File: src/rtl/crc_pkg.sv
// rtl/crc_pkg.sv - shared types and bitwise CRC helpers for the stream engine
package crc_pkg;

    localparam int CRC_MAX_W = 32;

    typedef enum logic [1:0] {IDLE, ACCUM, DONE} state_t;

    function automatic logic [7:0] reflect8(input logic [7:0] b);
        logic [7:0] r;
        r = {<<{b}};
        return r;
    endfunction

    // Reverse the whole word, then slide the reflected low field back down.
    function automatic logic [CRC_MAX_W-1:0] reflect_w(input logic [CRC_MAX_W-1:0] v,
                                                        input int width);
        logic [CRC_MAX_W-1:0] r;
        r = {<<{v}};
        return r >> (CRC_MAX_W - width);
    endfunction

    function automatic logic [CRC_MAX_W-1:0] crc_byte_step(input logic [CRC_MAX_W-1:0] crc,
                                                           input logic [7:0]           data,
                                                           input logic [CRC_MAX_W-1:0] poly,
                                                           input int                   width);
        logic [CRC_MAX_W-1:0] r, top, mask;
        logic [7:0]           d;
        logic                 fb;
        top  = 32'h1 << (width - 1);
        mask = (width >= CRC_MAX_W) ? '1 : ((top << 1) - 32'h1);
        r    = crc & mask;
        d    = data;
        for (int i = 0; i < 8; i++) begin
            fb = ((r & top) != '0) ^ d[7];
            r  = ((r << 1) ^ (fb ? poly : '0)) & mask;
            d  = d << 1;
        end
        return r;
    endfunction

endpackage

File: src/rtl/crc_lane_chain.sv
// rtl/crc_lane_chain.sv - combinational cascade of per-byte CRC steps over the valid lanes
module crc_lane_chain
    import crc_pkg::*;
#(
    parameter int                   WIDTH      = 32,
    parameter logic [CRC_MAX_W-1:0] POLY       = 32'h04C11DB7,
    parameter bit                   REFIN      = 1'b0,
    parameter int                   DATA_BYTES = 4,
    parameter int                   BW         = $clog2(DATA_BYTES + 1)
) (
    input  logic [WIDTH-1:0]        crc_in,
    input  logic [8*DATA_BYTES-1:0] data,
    input  logic [BW-1:0]           bytes,
    output logic [WIDTH-1:0]        crc_next
);

    logic [WIDTH-1:0] r;
    logic [7:0]       b;
    int               n;

    // Out-of-range counts fall back to a full beat; unused lanes are skipped, not zero-fed.
    always_comb begin
        n = int'(bytes);
        if (n == 0 || n > DATA_BYTES) n = DATA_BYTES;
        r = crc_in;
        b = '0;
        for (int l = 0; l < DATA_BYTES; l++) begin
            if (l < n) begin
                b = data[8*l +: 8];
                if (REFIN) b = reflect8(b);
                r = WIDTH'(crc_byte_step(CRC_MAX_W'(r), b, POLY, WIDTH));
            end
        end
        crc_next = r;
    end

endmodule

File: src/rtl/crc_stream_engine.sv
// rtl/crc_stream_engine.sv - framed Rocksoft-model CRC engine with held result handshake
module crc_stream_engine
    import crc_pkg::*;
#(
    parameter int                   WIDTH      = 32,
    parameter logic [CRC_MAX_W-1:0] POLY       = 32'h04C11DB7,
    parameter logic [CRC_MAX_W-1:0] INIT       = 32'hFFFFFFFF,
    parameter bit                   REFIN      = 1'b0,
    parameter bit                   REFOUT     = 1'b0,
    parameter logic [CRC_MAX_W-1:0] XOROUT     = 32'h00000000,
    parameter logic [CRC_MAX_W-1:0] RESIDUE    = 32'h00000000,
    parameter int                   DATA_BYTES = 4,
    parameter int                   BW         = $clog2(DATA_BYTES + 1)
) (
    input  logic                    clk,
    input  logic                    reset,
    input  logic                    in_valid,
    output logic                    in_ready,
    input  logic [8*DATA_BYTES-1:0] in_data,
    input  logic [BW-1:0]           in_bytes,
    input  logic                    in_last,
    output logic                    out_valid,
    input  logic                    out_ready,
    output logic [WIDTH-1:0]        crc_out,
    output logic                    crc_ok,
    output logic                    busy
);

    state_t           state_q, state_d;
    logic [WIDTH-1:0] crc_q, crc_next, crc_final, crc_out_q;
    logic             crc_ok_q, accept, consume;

    crc_lane_chain #(
        .WIDTH(WIDTH), .POLY(POLY), .REFIN(REFIN), .DATA_BYTES(DATA_BYTES), .BW(BW)
    ) u_chain (
        .crc_in(crc_q), .data(in_data), .bytes(in_bytes), .crc_next(crc_next)
    );

    assign in_ready  = reset && (state_q != DONE);
    assign out_valid = (state_q == DONE);
    assign busy      = (state_q == ACCUM);
    assign accept    = in_valid && in_ready;
    assign consume   = out_valid && out_ready;
    assign crc_out   = crc_out_q;
    assign crc_ok    = crc_ok_q;

    always_comb begin
        crc_final = crc_next;
        if (REFOUT) crc_final = WIDTH'(reflect_w(CRC_MAX_W'(crc_next), WIDTH));
        crc_final = crc_final ^ XOROUT[WIDTH-1:0];
    end

    always_comb begin
        state_d = state_q;
        case (state_q)
            IDLE:    if (accept) state_d = in_last ? DONE : ACCUM;
            ACCUM:   if (accept && in_last) state_d = DONE;
            DONE:    if (consume) state_d = IDLE;
            default: state_d = IDLE;
        endcase
    end

    always_ff @(posedge clk or negedge reset) begin
        if (!reset) begin
            state_q   <= IDLE;
            crc_q     <= INIT[WIDTH-1:0];
            crc_out_q <= '0;
            crc_ok_q  <= 1'b0;
        end else begin
            state_q <= state_d;
            if (accept) begin
                crc_q <= crc_next;
                if (in_last) begin
                    crc_out_q <= crc_final;
                    crc_ok_q  <= (crc_final == RESIDUE[WIDTH-1:0]);
                end
            end
            if (consume) crc_q <= INIT[WIDTH-1:0];
        end
    end

    property beat_legal;
        @(posedge clk) disable iff (!reset)
        accept |-> (int'(in_bytes) >= 1 && int'(in_bytes) <= DATA_BYTES &&
                    (in_last || int'(in_bytes) == DATA_BYTES));
    endproperty
    a_beat_legal: assert property (beat_legal);

endmodule

File: config.mk
export PLATFORM = asap7
export DESIGN_NAME = crc_stream_engine
export DESIGN_NICKNAME = d
export VERILOG_FILES = /design/src/rtl/crc_pkg.sv /design/src/rtl/crc_lane_chain.sv /design/src/rtl/crc_stream_engine.sv
export SDC_FILE = /design/constraint.sdc
export NUM_CORES = 1
export LEC_CHECK = 0
export ABC_AREA = 0
export BUFFER_PORTS_ARGS = -buffer_cell BUFx2_ASAP7_75t_R
export CORE_UTILIZATION = 45
export CORNER = WC
export CTS_BUF_LIST = BUFx4_ASAP7_75t_R
export CTS_CLUSTER_DIAMETER = 10
export DETAILED_ROUTE_END_ITERATION = 10
export PLACE_DENSITY = 0.77
export SLEW_MARGIN = 40
export SYNTH_ARGS = -nofsm -noshare
export SYNTH_HDL_FRONTEND = slang
export SYNTH_SLANG_ARGS = --single-unit
File: constraint.sdc
# times in ps, capacitances in fF
create_clock -name clk -period 1010 [get_ports clk]
set_clock_uncertainty 15 [all_clocks]
set_input_delay 0 -clock clk [delete_from_list [all_inputs] [get_ports clk]]
set_output_delay 0 -clock clk [all_outputs]
set_load 2 [all_outputs]
# Word level (Yosys, flattened, before mapping)
# Index checks and enable logic that the tools add are counted.
# word_totals
mem_bits_ro	0
memories	0
ram_bits	0
inputBits	40
regBits	67
output_inout_bits	36
latchBits	0
word_cells	134
# op_classes
reduce_logical	11
bitwise	64
eq_ne	6
mul	0
n_div	0
shift	0
addsub	0
mux	44
order_cmp	5
# op_table
cell	n
$mux 27	32
$xor 32x32->32	20
$xor 32x27->32	12
$mux 32	6
$lt 3x32->1 const A	2
$logic_not 32->1	1
$lt 2x32->1 const A	1
$xor 1x1->1	32
$mux 2	4
$pmux 2 s3	1
$logic_and 1x1->1	4
$ne 2x1->1 const B	2
$ne 2x2->1 const B	2
$gt 3x3->1 const B	1
$logic_not 3->1	1
$lt 1x3->1 const A	1
$mux 3	1
$reduce_and 3->1	1
$eq 2x1->1 const B	1
$eq 2x2->1 const B	1
$logic_not 2->1	1
$reduce_and 2->1	1
$reduce_bool 2->1	1
$logic_or 1x1->1	1

# Depth between registers and ports, before layout
# Gate-level depths: netlist of run 1.
# logic_depth
depth_word	102
mapped_depth	21
mapped_depth_nobuf	18

# Cells and area by module
# Synthesis of run 1 repeated with hierarchy kept, for this count alone.
# unflattened
hier_cells	1003
hier_area_um2	133.101
# by_module_without_submodules
mod	area_each_um2	n_inst	seq_area_each_um2	cells_per_inst
crc_lane_chain	86.503	1	0.000	694
crc_stream_engine	46.598	1	25.398	309

# Worst setup path before layout of run 1
# OpenSTA, ideal clock, no wires.
# synth_path
path_kind	register to register
startpoint	register crc_q[29]
endpoint	register crc_ok_q, in the netlist crc_ok
slack_ps	-134.3
synth_period_minus_slack_ps	1144.3
required_time_ps	960.5
arrival_time_ps	1094.8
setup_ps	34.5
stages_incl_launch_ff	19
path_buffers	0
path_cell_list	DFFASRHQNx1 XNOR2x1 XOR2x2 XNOR2x2 XOR2x2 XNOR2x1 XNOR2x2 AO21x2 XNOR2x2 XNOR2x2 XNOR2x1 AO21x2 XNOR2x2 XOR2x2 XNOR2x1 AO21x2 AND4x1 AND5x1 AO31x2
# synth_via
elab_chain_cells	47
elab_cells_between_ends	81
classes_between	mux (26); bitwise (54); reduce/logical (1)
# synth_lines
item	line_no	text
from (decl)	crc_stream_engine.sv:30	logic [WIDTH-1:0] crc_q, crc_next, crc_final, crc_out_q;
from (signal assigned)	crc_stream_engine.sv:66	crc_q <= INIT[WIDTH-1:0];
from (signal assigned)	crc_stream_engine.sv:72	crc_q <= crc_next;
from (signal assigned)	crc_stream_engine.sv:78	if (consume) crc_q <= INIT[WIDTH-1:0];
$xor 32x32->32 (2 in series)	crc_pkg.sv:35	r = ((r << 1) ^ (fb ? poly : '0)) & mask;
$xor 1x1->1	crc_pkg.sv:34	fb = ((r & top) != '0) ^ d[7];
$mux 27	crc_pkg.sv:35	
$xor 32x32->32 (6 in series)	crc_pkg.sv:35	
$mux 32 (*)	crc_lane_chain.sv:28	if (l < n) begin
$xor 1x1->1 or $xor 32x32->32 (tied branches)	crc_pkg.sv:34, crc_pkg.sv:35	
$mux 27 or $xor 32x32->32 (tied branches)	crc_pkg.sv:35	
$xor 32x32->32	crc_pkg.sv:35	
[24 not listed]	n/a	
$xor 32x27->32 or $mux 27 (tied branches)	crc_pkg.sv:35	
$xor 32x27->32	crc_pkg.sv:35	
$xor 32x27->32 or $xor 1x1->1 (tied branches)	crc_pkg.sv:35, crc_pkg.sv:34	
$xor 1x1->1, or another cell as far along	crc_pkg.sv:34	
$mux 27 or $xor 32x27->32 (tied branches)	crc_pkg.sv:35	
$xor 32x27->32 (2 in series)	crc_pkg.sv:35	
$mux 32 (*)	crc_lane_chain.sv:28	
$logic_not 32->1 (*)	crc_stream_engine.sv:75	crc_ok_q <= (crc_final == RESIDUE[WIDTH-1:0]);
to (signal assigned)	crc_stream_engine.sv:75	
to (decl)	crc_stream_engine.sv:31	logic crc_ok_q, accept, consume;
# Every way passes the cells marked *; elsewhere a longest branch is shown, timed or not.
# A chain may end at the register's enable or synchronous reset.

# Final worst setup path of run 1
# layout_path
startpoint	register crc_q[31]
endpoint	register crc_ok_q, in the netlist crc_ok
# layout_via
elab_chain_cells	49
elab_cells_between_ends	85
classes_between	mux (28); bitwise (56); reduce/logical (1)
# layout_lines
item	line_no
$xor 1x1->1	crc_pkg.sv:34
$mux 27	crc_pkg.sv:35
$xor 32x32->32 (6 in series)	crc_pkg.sv:35
$xor 1x1->1	crc_pkg.sv:34
$mux 27	crc_pkg.sv:35
$xor 32x32->32 (2 in series)	crc_pkg.sv:35
$mux 32 (*)	crc_lane_chain.sv:28
$xor 32x32->32 (4 in series)	crc_pkg.sv:35
[19 not listed]	n/a
$mux 27	crc_pkg.sv:35
$xor 32x32->32 (2 in series)	crc_pkg.sv:35
$xor 32x27->32 (4 in series)	crc_pkg.sv:35
$xor 1x1->1	crc_pkg.sv:34
$mux 27	crc_pkg.sv:35
$xor 32x27->32 (2 in series)	crc_pkg.sv:35
$mux 32 (*)	crc_lane_chain.sv:28
$logic_not 32->1 (*)	crc_stream_engine.sv:75
# Marked as above.

==> out/results.tsv, run 1 <==
metric	value	unit
status	finished with violations	
violations	negative setup slack	
synth.area.top_cells	XNOR2x2_ASAP7_75t_R, DFFASRHQNx1_ASAP7_75t_R, XOR2x2_ASAP7_75t_R	
cp_capture_type	flop	
detailedPlacementHpwl	2.78	mm
dpl_worst_slack	-112	ps
clk_pin_slew_worst_paths	36	ps
chipHeight	18.9	um
max_slew_violations	0	
netlist_area	129	um2
clock_sink_count	67	
post_drt_wl_per_cell	2.29	um
number_of_port_buffers	75	
clock_tree.buffer_depth	2	
cts_root_buffer	BUFx4_ASAP7_75t_R	
criticalPathCategory	flop to flop	
finalCritPeriodShare	1.11	
m4_routing_resource_usage_after_global_routing	0.0292	
post-route-cell-area	165	um2
total_track_usage	0.112	
drtPass1Iterations	4	
cp-startpoint	crc_q[31]	
timing.critical_path.fanout_max	5	
grt_overflow	0	
clock_tree.htree_level_count	3	
ioPinCount	76	
clk_latency	96	ps
holdCritStartpoint	in_last	
routed_via_count	10300	
grt_max_degree	40	
worst_r2r_setup_slack	-108	ps
wl_m3	1.76	mm
endpoints_failing_hold	0	
route.detailed.vias_per_inst	6.98	
routed_m4_length	420	um
timing.max_slew.rel_slack	0.457	
actual_slew_at_the_worst_max_slew_pin	174	ps
max_cap_viol_count	0	
timing.final.setup_violations	50	
ys_seq_elements	67	
fmax	0.895	GHz
globalRoutem2Util	0.251	
synthFlopType	DFFASRHQNx1_ASAP7_75t_R	
startpoint_type	flop	
drc	0	
m2Wirelength	1.13	mm
final_util	0.583	
min_delay_worst_endpoint	state_q[1]	
synth_largest_area_cell	XNOR2x2_ASAP7_75t_R	
critPathMaxStageDelay	102	ps
ant_nets	0	
synthToLayoutAreaGrowth	27.8	%
min_period	1118	ps
start_util	0.456	
grt_setup_unrepaired	true	
synth_top_cell_area_share	0.283	
routed_wirelength	3.38	mm
avg_cell_area_syn	0.137	um2
worst-r2r-cell-count	18	
min_path_type	input pin to flop	
worst-endpoint-arrival	1169	ps
die-area	358	um2
worstHoldPathCells	5	
syn_inst	941	
grt_pass1_vias	9295	
nets	1386	
r2r_end	crc_ok	
cts_tree	done	
mostFrequentLayoutCells	BUFx2_ASAP7_75t_R, XNOR2x2_ASAP7_75t_R, AO21x1_ASAP7_75t_R	
cts_inserted_buffers	9	
worstReg2RegStart	crc_q[31]	
dpl-instance-area	156	um2
critical_path.cell_chain	XNOR2x2 -> XNOR2x2 -> XNOR2x2 -> XNOR2x2 -> XNOR2x2 -> OA21x2 -> OR3x1 -> AND4x1 -> OR5x1 -> XOR2x2 -> XNOR2x2 -> XOR2x2 -> XNOR2x1 -> AO21x1 -> OA211x2 -> AND4x1 -> AND5x1 -> AO31x2	
crit_required	1062	ps
core_region_area	283	um2
worst_path_max_delay_cell	DFFASRHQNx1_ASAP7_75t_R	
critPathMostFrequentCell	XNOR2x2_ASAP7_75t_R	
async_reset_ff_frac	1.00	
grtUsagem3	0.243	
yosysUniqueCellTypes	41	
violation_count_after_the_first_detailed_routing_iteration	197	
die_x	18.9	um
grt_most_used_layer	M2	
antennaDiodeCount	0	
grt_pass1_wl	5.04	mm
timing.final.ws_setup	-108	ps
gp_routability_congestion	0.631	
post_route_cells_drive_above_1_share	0.618	
seq_area_frac_synth	0.197	
ys.warnings.count	1	
placement_rows	62	
layout_commonest_cell	BUFx2_ASAP7_75t_R	
==> worst max-delay path, delay by kind of cell (launching register included) <==
kind	cells	cell delay [ps]
AO/OA/AOI/OAI	4	144
XOR/XNOR	9	516
flip-flops	1	102
AND/OR/NAND/NOR	5	305
==> synth_stat cells, drive strengths merged, types with 2 or more instances <==
| master | number |
|---|---|
| OR5 | 4 |
| AND3 | 19 |
| AOI21 | 10 |
| AO21 | 88 |
| NAND3 | 7 |
| BUF | 48 |
| AND5 | 5 |
| NAND2 | 46 |
| NOR2 | 47 |
| AOI22 | 28 |
| AND4 | 14 |
| OR4 | 11 |
| XNOR2 | 249 |
| OA211 | 19 |
| OR3 | 25 |
| AO32 | 2 |
| INV | 55 |
| XOR2 | 59 |
| NOR3 | 9 |
| OA21 | 35 |
| OA31 | 2 |
| AND2 | 59 |
| AOI211 | 4 |
| AO211 | 5 |
| OR2 | 9 |
| DFFASRHQN | 67 |
| AO31 | 3 |
| OAI21 | 7 |
==> metrics by stage <==
step / TNS, ps / hold WS (ps) / instances
after floorplan: -944 / -57.8 / 1007
after global placement: -2166 / 28.9 / 1393
after detailed placement: -2355 / 26.6 / 1399
after CTS: -1504 / 2.00 / 1459
after global routing: -3039 / 3.89 / 1475
final: -2099 / 7.15 / 1475
==> flip-flops by register name, summed over array words and instances, names as in the netlist <==
name and cells:
crc_out 32, crc_q 32, state_q 2, crc_ok 1
==> cells by family (layout without fill, tap and decap cells) <==
| logic type | count (synthesis) | in the layout | share of synthesized area |
|---|---|---|---|
| buffers and inverters | 103 | 447 | 0.0472 |
| other | 1 | 67 | 0.000339 |
| DFF | 67 | 67 | 0.197 |
| AOI/OAI and AO/OA | 207 | 207 | 0.182 |
| xor gates and xnor gates | 308 | 308 | 0.385 |
| and+or+nand+nor | 255 | 255 | 0.189 |
==> metal layers <==
layer	share of wire	up-vias
M6	0	0
M3	0.52	751
M4	0.12	81
M1	-	3846
M5	0.022	0
M2	0.33	5624
M7	0	-
==> how the worst max path moves through the flow <==
stage / cells past startpoint / endpoint / slack, ps
after global routing: 20 / crc_ok / -121
after global placement: 20 / crc_ok / -109
final: 18 / crc_ok / -108
after CTS: 19 / crc_ok / -95
after detailed placement: 20 / crc_ok / -112
after floorplan: 18 / crc_ok / -123
==> area by class of cell <==
cell class	count	area, um2
Tap cell	124	3.62
Timing Repair Buffer	376	30.6
Multi-Input combinational cell	770	98.3
Clock inverter	6	0.496
Clock buffer	10	1.02
Tie cell	67	2.93
Inverter	55	2.41
Fill cell	1311	118
Sequential cell	67	25.4
==> timing repair <==
item | CTS | global route
setup buffers | 33 | 28
cloned | 0 | 0
endpoints found under the setup margin | 52 | 58
hold endpoints to repair | 51 | 0
hold buffers | 13 | 0
pin swaps | 57 | 68
Power of run 1 is left out: the tool's default activity adds up to more than one toggle a clock period on the data nets, which glitch-free logic cannot reach.
==> run 2, diff against run 1 <==
Settings changed: CORE_UTILIZATION 45 to 40, PLACE_DENSITY 0.77 to 0.71, SKIP_LAST_GASP set to 1.
==> out/results.tsv, run 2 (same netlist as run 1, synthesis figures left out) <==
metric	value	unit
start_util	0.404	
fmax	0.888	GHz
status	finished with violations	
cts_tree	done	
violations	negative setup slack	
top_layer	M6	
ioPinCount	76	
clock_tree.buffer_depth	2	
total_track_usage	0.0997	
worst_r2r_setup_slack	-117	ps
worst-r2r-cell-count	22	
core_region_area	319	um2
drtPass1Iterations	6	
wl_m3	1.73	mm
criticalPathCategory	flop to flop	
crit_required	1060	ps
max_cap_viol_count	0	
antennaDiodeCount	0	
grt_max_degree	36	
cts_inserted_buffers	9	
timing.max_slew.rel_slack	0.449	
timing.critical_path.fanout_max	6	
actual_slew_at_the_worst_max_slew_pin	176	ps
worst-endpoint-arrival	1177	ps
die-area	398	um2
grt_overflow	0	
clock_tree.htree_level_count	3	
route.detailed.vias_per_inst	6.90	
die_x	20.0	um
drc	0	
dpl_worst_slack	-133	ps
layout_commonest_cell	BUFx2_ASAP7_75t_R	
grt_setup_unrepaired	true	
grt_pass1_wl	5.00	mm
routed_m4_length	373	um
min_period	1127	ps
post_drt_wl_per_cell	2.26	um
post-route-cell-area	167	um2
cts_root_buffer	BUFx4_ASAP7_75t_R	
gp_routability_congestion	0.639	
ant_nets	0	
clk_pin_slew_worst_paths	41	ps
clk_latency	96	ps
number_of_port_buffers	75	
synthToLayoutAreaGrowth	29.2	%
dpl-instance-area	157	um2
worstReg2RegStart	crc_q[28]	
finalCritPeriodShare	1.12	
timing.final.setup_violations	56	
mostFrequentLayoutCells	BUFx2_ASAP7_75t_R, XNOR2x2_ASAP7_75t_R, AO21x1_ASAP7_75t_R	
placement_rows	66	
routed_via_count	10300	
chipHeight	20.0	um
min_path_type	input pin to async pin	
max_slew_violations	0	
post_route_cells_drive_above_1_share	0.621	
final_util	0.522	
detailedPlacementHpwl	2.80	mm
grt_pass1_vias	9110	
startpoint_type	flop	
violation_count_after_the_first_detailed_routing_iteration	219	
nets	1395	
clock_sink_count	67	
routed_wirelength	3.37	mm
cp_capture_type	flop	
timing.final.ws_setup	-117	ps
m2Wirelength	1.19	mm
r2r_end	crc_ok	
endpoints_failing_hold	0	
-- run 2: changes by cell type in the layout (fill, tap and decap cells not counted), moves of 2 or more --
cell | before | now
INVx6_ASAP7_75t_R | 0 | 3
BUFx4_ASAP7_75t_R | 11 | 9
NAND2x2_ASAP7_75t_R | 6 | 4
BUFx6f_ASAP7_75t_R | 27 | 37
BUFx3_ASAP7_75t_R | 69 | 58
BUFx2_ASAP7_75t_R | 277 | 286
AO21x2_ASAP7_75t_R | 8 | 10
INVx4_ASAP7_75t_R | 3 | 0
NAND2x1_ASAP7_75t_R | 40 | 42
AO21x1_ASAP7_75t_R | 80 | 78
-- run 2: area by class of cell --
type / count / area (um2)
Clock buffer: 9 / 0.919
Clock inverter: 7 / 0.860
Fill cell: 1536 / 153
Inverter: 55 / 2.41
Multi-Input combinational cell: 770 / 98.1
Sequential cell: 67 / 25.4
Tap cell: 132 / 3.85
Tie cell: 67 / 2.93
Timing Repair Buffer: 385 / 32.1
-- run 2: stage by stage --
stage | setup TNS (ps) | hold WS (ps) | instances
3_3_place_gp | -2703 | -13.9 | 1408
4_1_cts | -2292 | 0.443 | 1465
2_1_floorplan | -944 | -57.8 | 1007
3_5_place_dp | -2954 | -13.1 | 1410
5_1_grt | -3810 | 1.32 | 1492
6_report | -2617 | 0.824 | 1492
-- run 2: repair_timing --
action,in CTS,in global routing
resized for setup,60,33
endpoints found under the setup margin,57,62
hold endpoints to repair,59,0
gates cloned,1,0
pin swaps,58,68
hold buffers,13,0
setup buffers,28,33
-- run 2: critical path: stages, from the launching register on --
cell and delay [ps]:
DFFASRHQNx1_ASAP7_75t_R 104, XNOR2x2_ASAP7_75t_R 57, BUFx3_ASAP7_75t_R 28, XNOR2x2_ASAP7_75t_R 55
XOR2x2_ASAP7_75t_R 58, XNOR2x1_ASAP7_75t_R 43, BUFx6f_ASAP7_75t_R 41, XNOR2x1_ASAP7_75t_R 38
XNOR2x2_ASAP7_75t_R 57, AO21x2_ASAP7_75t_R 41, XNOR2x2_ASAP7_75t_R 50, BUFx6f_ASAP7_75t_R 34
BUFx6f_ASAP7_75t_R 27, AND3x1_ASAP7_75t_R 27, OAI21x1_ASAP7_75t_R 18, AND4x2_ASAP7_75t_R 66
XOR2x2_ASAP7_75t_R 57, XOR2x2_ASAP7_75t_R 53, AO21x1_ASAP7_75t_R 35, OA211x2_ASAP7_75t_R 44
AND4x1_ASAP7_75t_R 49, AND5x1_ASAP7_75t_R 59, AO31x2_ASAP7_75t_R 32
-- run 2: metal layers --
metal	GRT usage	vias to the layer above
M1	-	3869
M2	0.233	5674
M3	0.213	668
M4	0.0196	83
M5	0.0148	2
M6	0	0
M7	0	-
-- run 2: worst max path at each step --
stage,start,end,slack (ps),cells past startpoint
floorplan,crc_q[29],crc_ok,-123,18
global placement,crc_q[28],crc_ok,-127,20
detailed placement,crc_q[28],crc_ok,-133,20
CTS,crc_q[28],crc_ok,-110,21
global route,crc_q[28],crc_ok,-134,21
finish,crc_q[28],crc_ok,-117,22
Power of run 2 is left out for the same reason.
==> run 3, diff against run 2 <==
Settings changed: PLACE_DENSITY 0.71 to not set, PLACE_DENSITY_LB_ADDON set to 0.15.
==> out/results.tsv, run 3 (same netlist as run 1, synthesis figures left out) <==
metric	value	unit
placement_rows	66	
placed_cells_incl_taps	1412	
timing.final.ws_setup	-109	ps
cts_root_buffer	BUFx4_ASAP7_75t_R	
number_of_port_buffers	75	
finalCritPeriodShare	1.11	
route.detailed.vias_per_inst	6.71	
max_slew_violations	0	
post_drt_wl_per_cell	2.30	um
nets	1399	
stdcell_count	1496	
post_route_cells_drive_above_1_share	0.624	
ioPinCount	76	
startpoint_type	flop	
antennaDiodeCount	0	
worst-r2r-cell-count	19	
cts_tree	done	
actual_slew_at_the_worst_max_slew_pin	176	ps
grt_max_degree	38	
drc	0	
total_track_usage	0.103	
worstReg2RegStart	crc_q[27]	
grt_overflow	0	
clk_latency	95	ps
drtPass1Iterations	4	
final_util	0.524	
max_cap_viol_count	0	
layout_commonest_cell	BUFx2_ASAP7_75t_R	
timing.critical_path.fanout_max	5	
synthToLayoutAreaGrowth	29.7	%
mostFrequentLayoutCells	BUFx2_ASAP7_75t_R, XNOR2x2_ASAP7_75t_R, AO21x1_ASAP7_75t_R	
violation_count_after_the_first_detailed_routing_iteration	173	
ant_nets	0	
min_path_type	input pin to async pin	
grt_setup_unrepaired	true	
chipHeight	20.0	um
clock_tree.buffer_depth	2	
worst-endpoint-arrival	1172	ps
violations	negative setup slack	
worst_r2r_setup_slack	-109	ps
endpoints_failing_hold	0	
clock_tree.htree_level_count	3	
routed_wirelength	3.44	mm
cp_capture_type	flop	
r2r_end	crc_ok	
timing.final.setup_violations	50	
start_util	0.404	
grt_pass1_wl	5.08	mm
dpl_worst_slack	-125	ps
timing.max_slew.rel_slack	0.450	
clock_sink_count	67	
criticalPathCategory	flop to flop	
crit_required	1063	ps
detailedPlacementHpwl	2.88	mm
grt_pass1_vias	8928	
die-area	398	um2
status	finished with violations	
die_x	20.0	um
timing.setup.tns	-2334	ps
routed_via_count	10000	
clk_pin_slew_worst_paths	39	ps
core_region_area	319	um2
gp_routability_congestion	0.596	
fmax	0.893	GHz
min_period	1119	ps
cts_inserted_buffers	9	
-- run 3: what timing repair did --
action                                  CTS  global route
pin swaps                                86            66
setup buffers                            44            22
hold buffers                             12             0
endpoints found under the setup margin   56            61
hold endpoints to repair                 48             0
-- run 3: metal layers --
layer / vias up / wire length, um / global-route usage
M6: 0 / 0 / 0
M5: 2 / 58 / 0.0154
M1: 3874 / - / -
M3: 507 / 1710 / 0.211
M4: 66 / 282 / 0.0206
M2: 5593 / 1390 / 0.251
M7: - / 0 / 0
-- run 3: metrics by stage --
step | hold slack, ps | cell area, um2
6_report | 6.59 | 167
5_1_grt | 3.63 | 167
4_1_cts | 4.14 | 165
3_5_place_dp | 34.1 | 156
3_3_place_gp | 30.1 | 156
2_1_floorplan | -57.8 | 132
-- run 3: area by class of cell --
class	instances	area, um2
clock buffer	9	0.919
timing repair buffer	389	31.9
inverter	55	2.41
tap	132	3.85
sequential	67	25.4
tie	67	2.93
multi-input combinational	770	98.5
fill	1763	152
clock inverter	7	1.34
-- run 3: how the worst max path moves through the flow --
stage                         start      to  slack, ps
final                     crc_q[27]  crc_ok       -109
after CTS                 crc_q[28]  crc_ok       -107
after global placement    crc_q[28]  crc_ok       -125
after detailed placement  crc_q[28]  crc_ok       -125
after global routing      crc_q[28]  crc_ok       -127
after floorplan           crc_q[29]  crc_ok       -123
-- run 3: worst max-delay path, stage by stage (launching register included) --
cell,delay [ps]
DFFASRHQNx1_ASAP7_75t_R,101
XNOR2x2_ASAP7_75t_R,61
XNOR2x2_ASAP7_75t_R,61
BUFx2_ASAP7_75t_R,34
XNOR2x2_ASAP7_75t_R,49
XNOR2x2_ASAP7_75t_R,61
XNOR2x2_ASAP7_75t_R,45
AO21x1_ASAP7_75t_R,34
XNOR2x2_ASAP7_75t_R,68
AND4x1_ASAP7_75t_R,32
OR5x1_ASAP7_75t_R,97
XOR2x2_ASAP7_75t_R,70
XNOR2x2_ASAP7_75t_R,59
XOR2x2_ASAP7_75t_R,55
XNOR2x1_ASAP7_75t_R,34
AO21x1_ASAP7_75t_R,35
OA211x2_ASAP7_75t_R,42
AND4x1_ASAP7_75t_R,46
AND5x1_ASAP7_75t_R,59
AO31x2_ASAP7_75t_R,33
Power of run 3 is left out for the same reason.
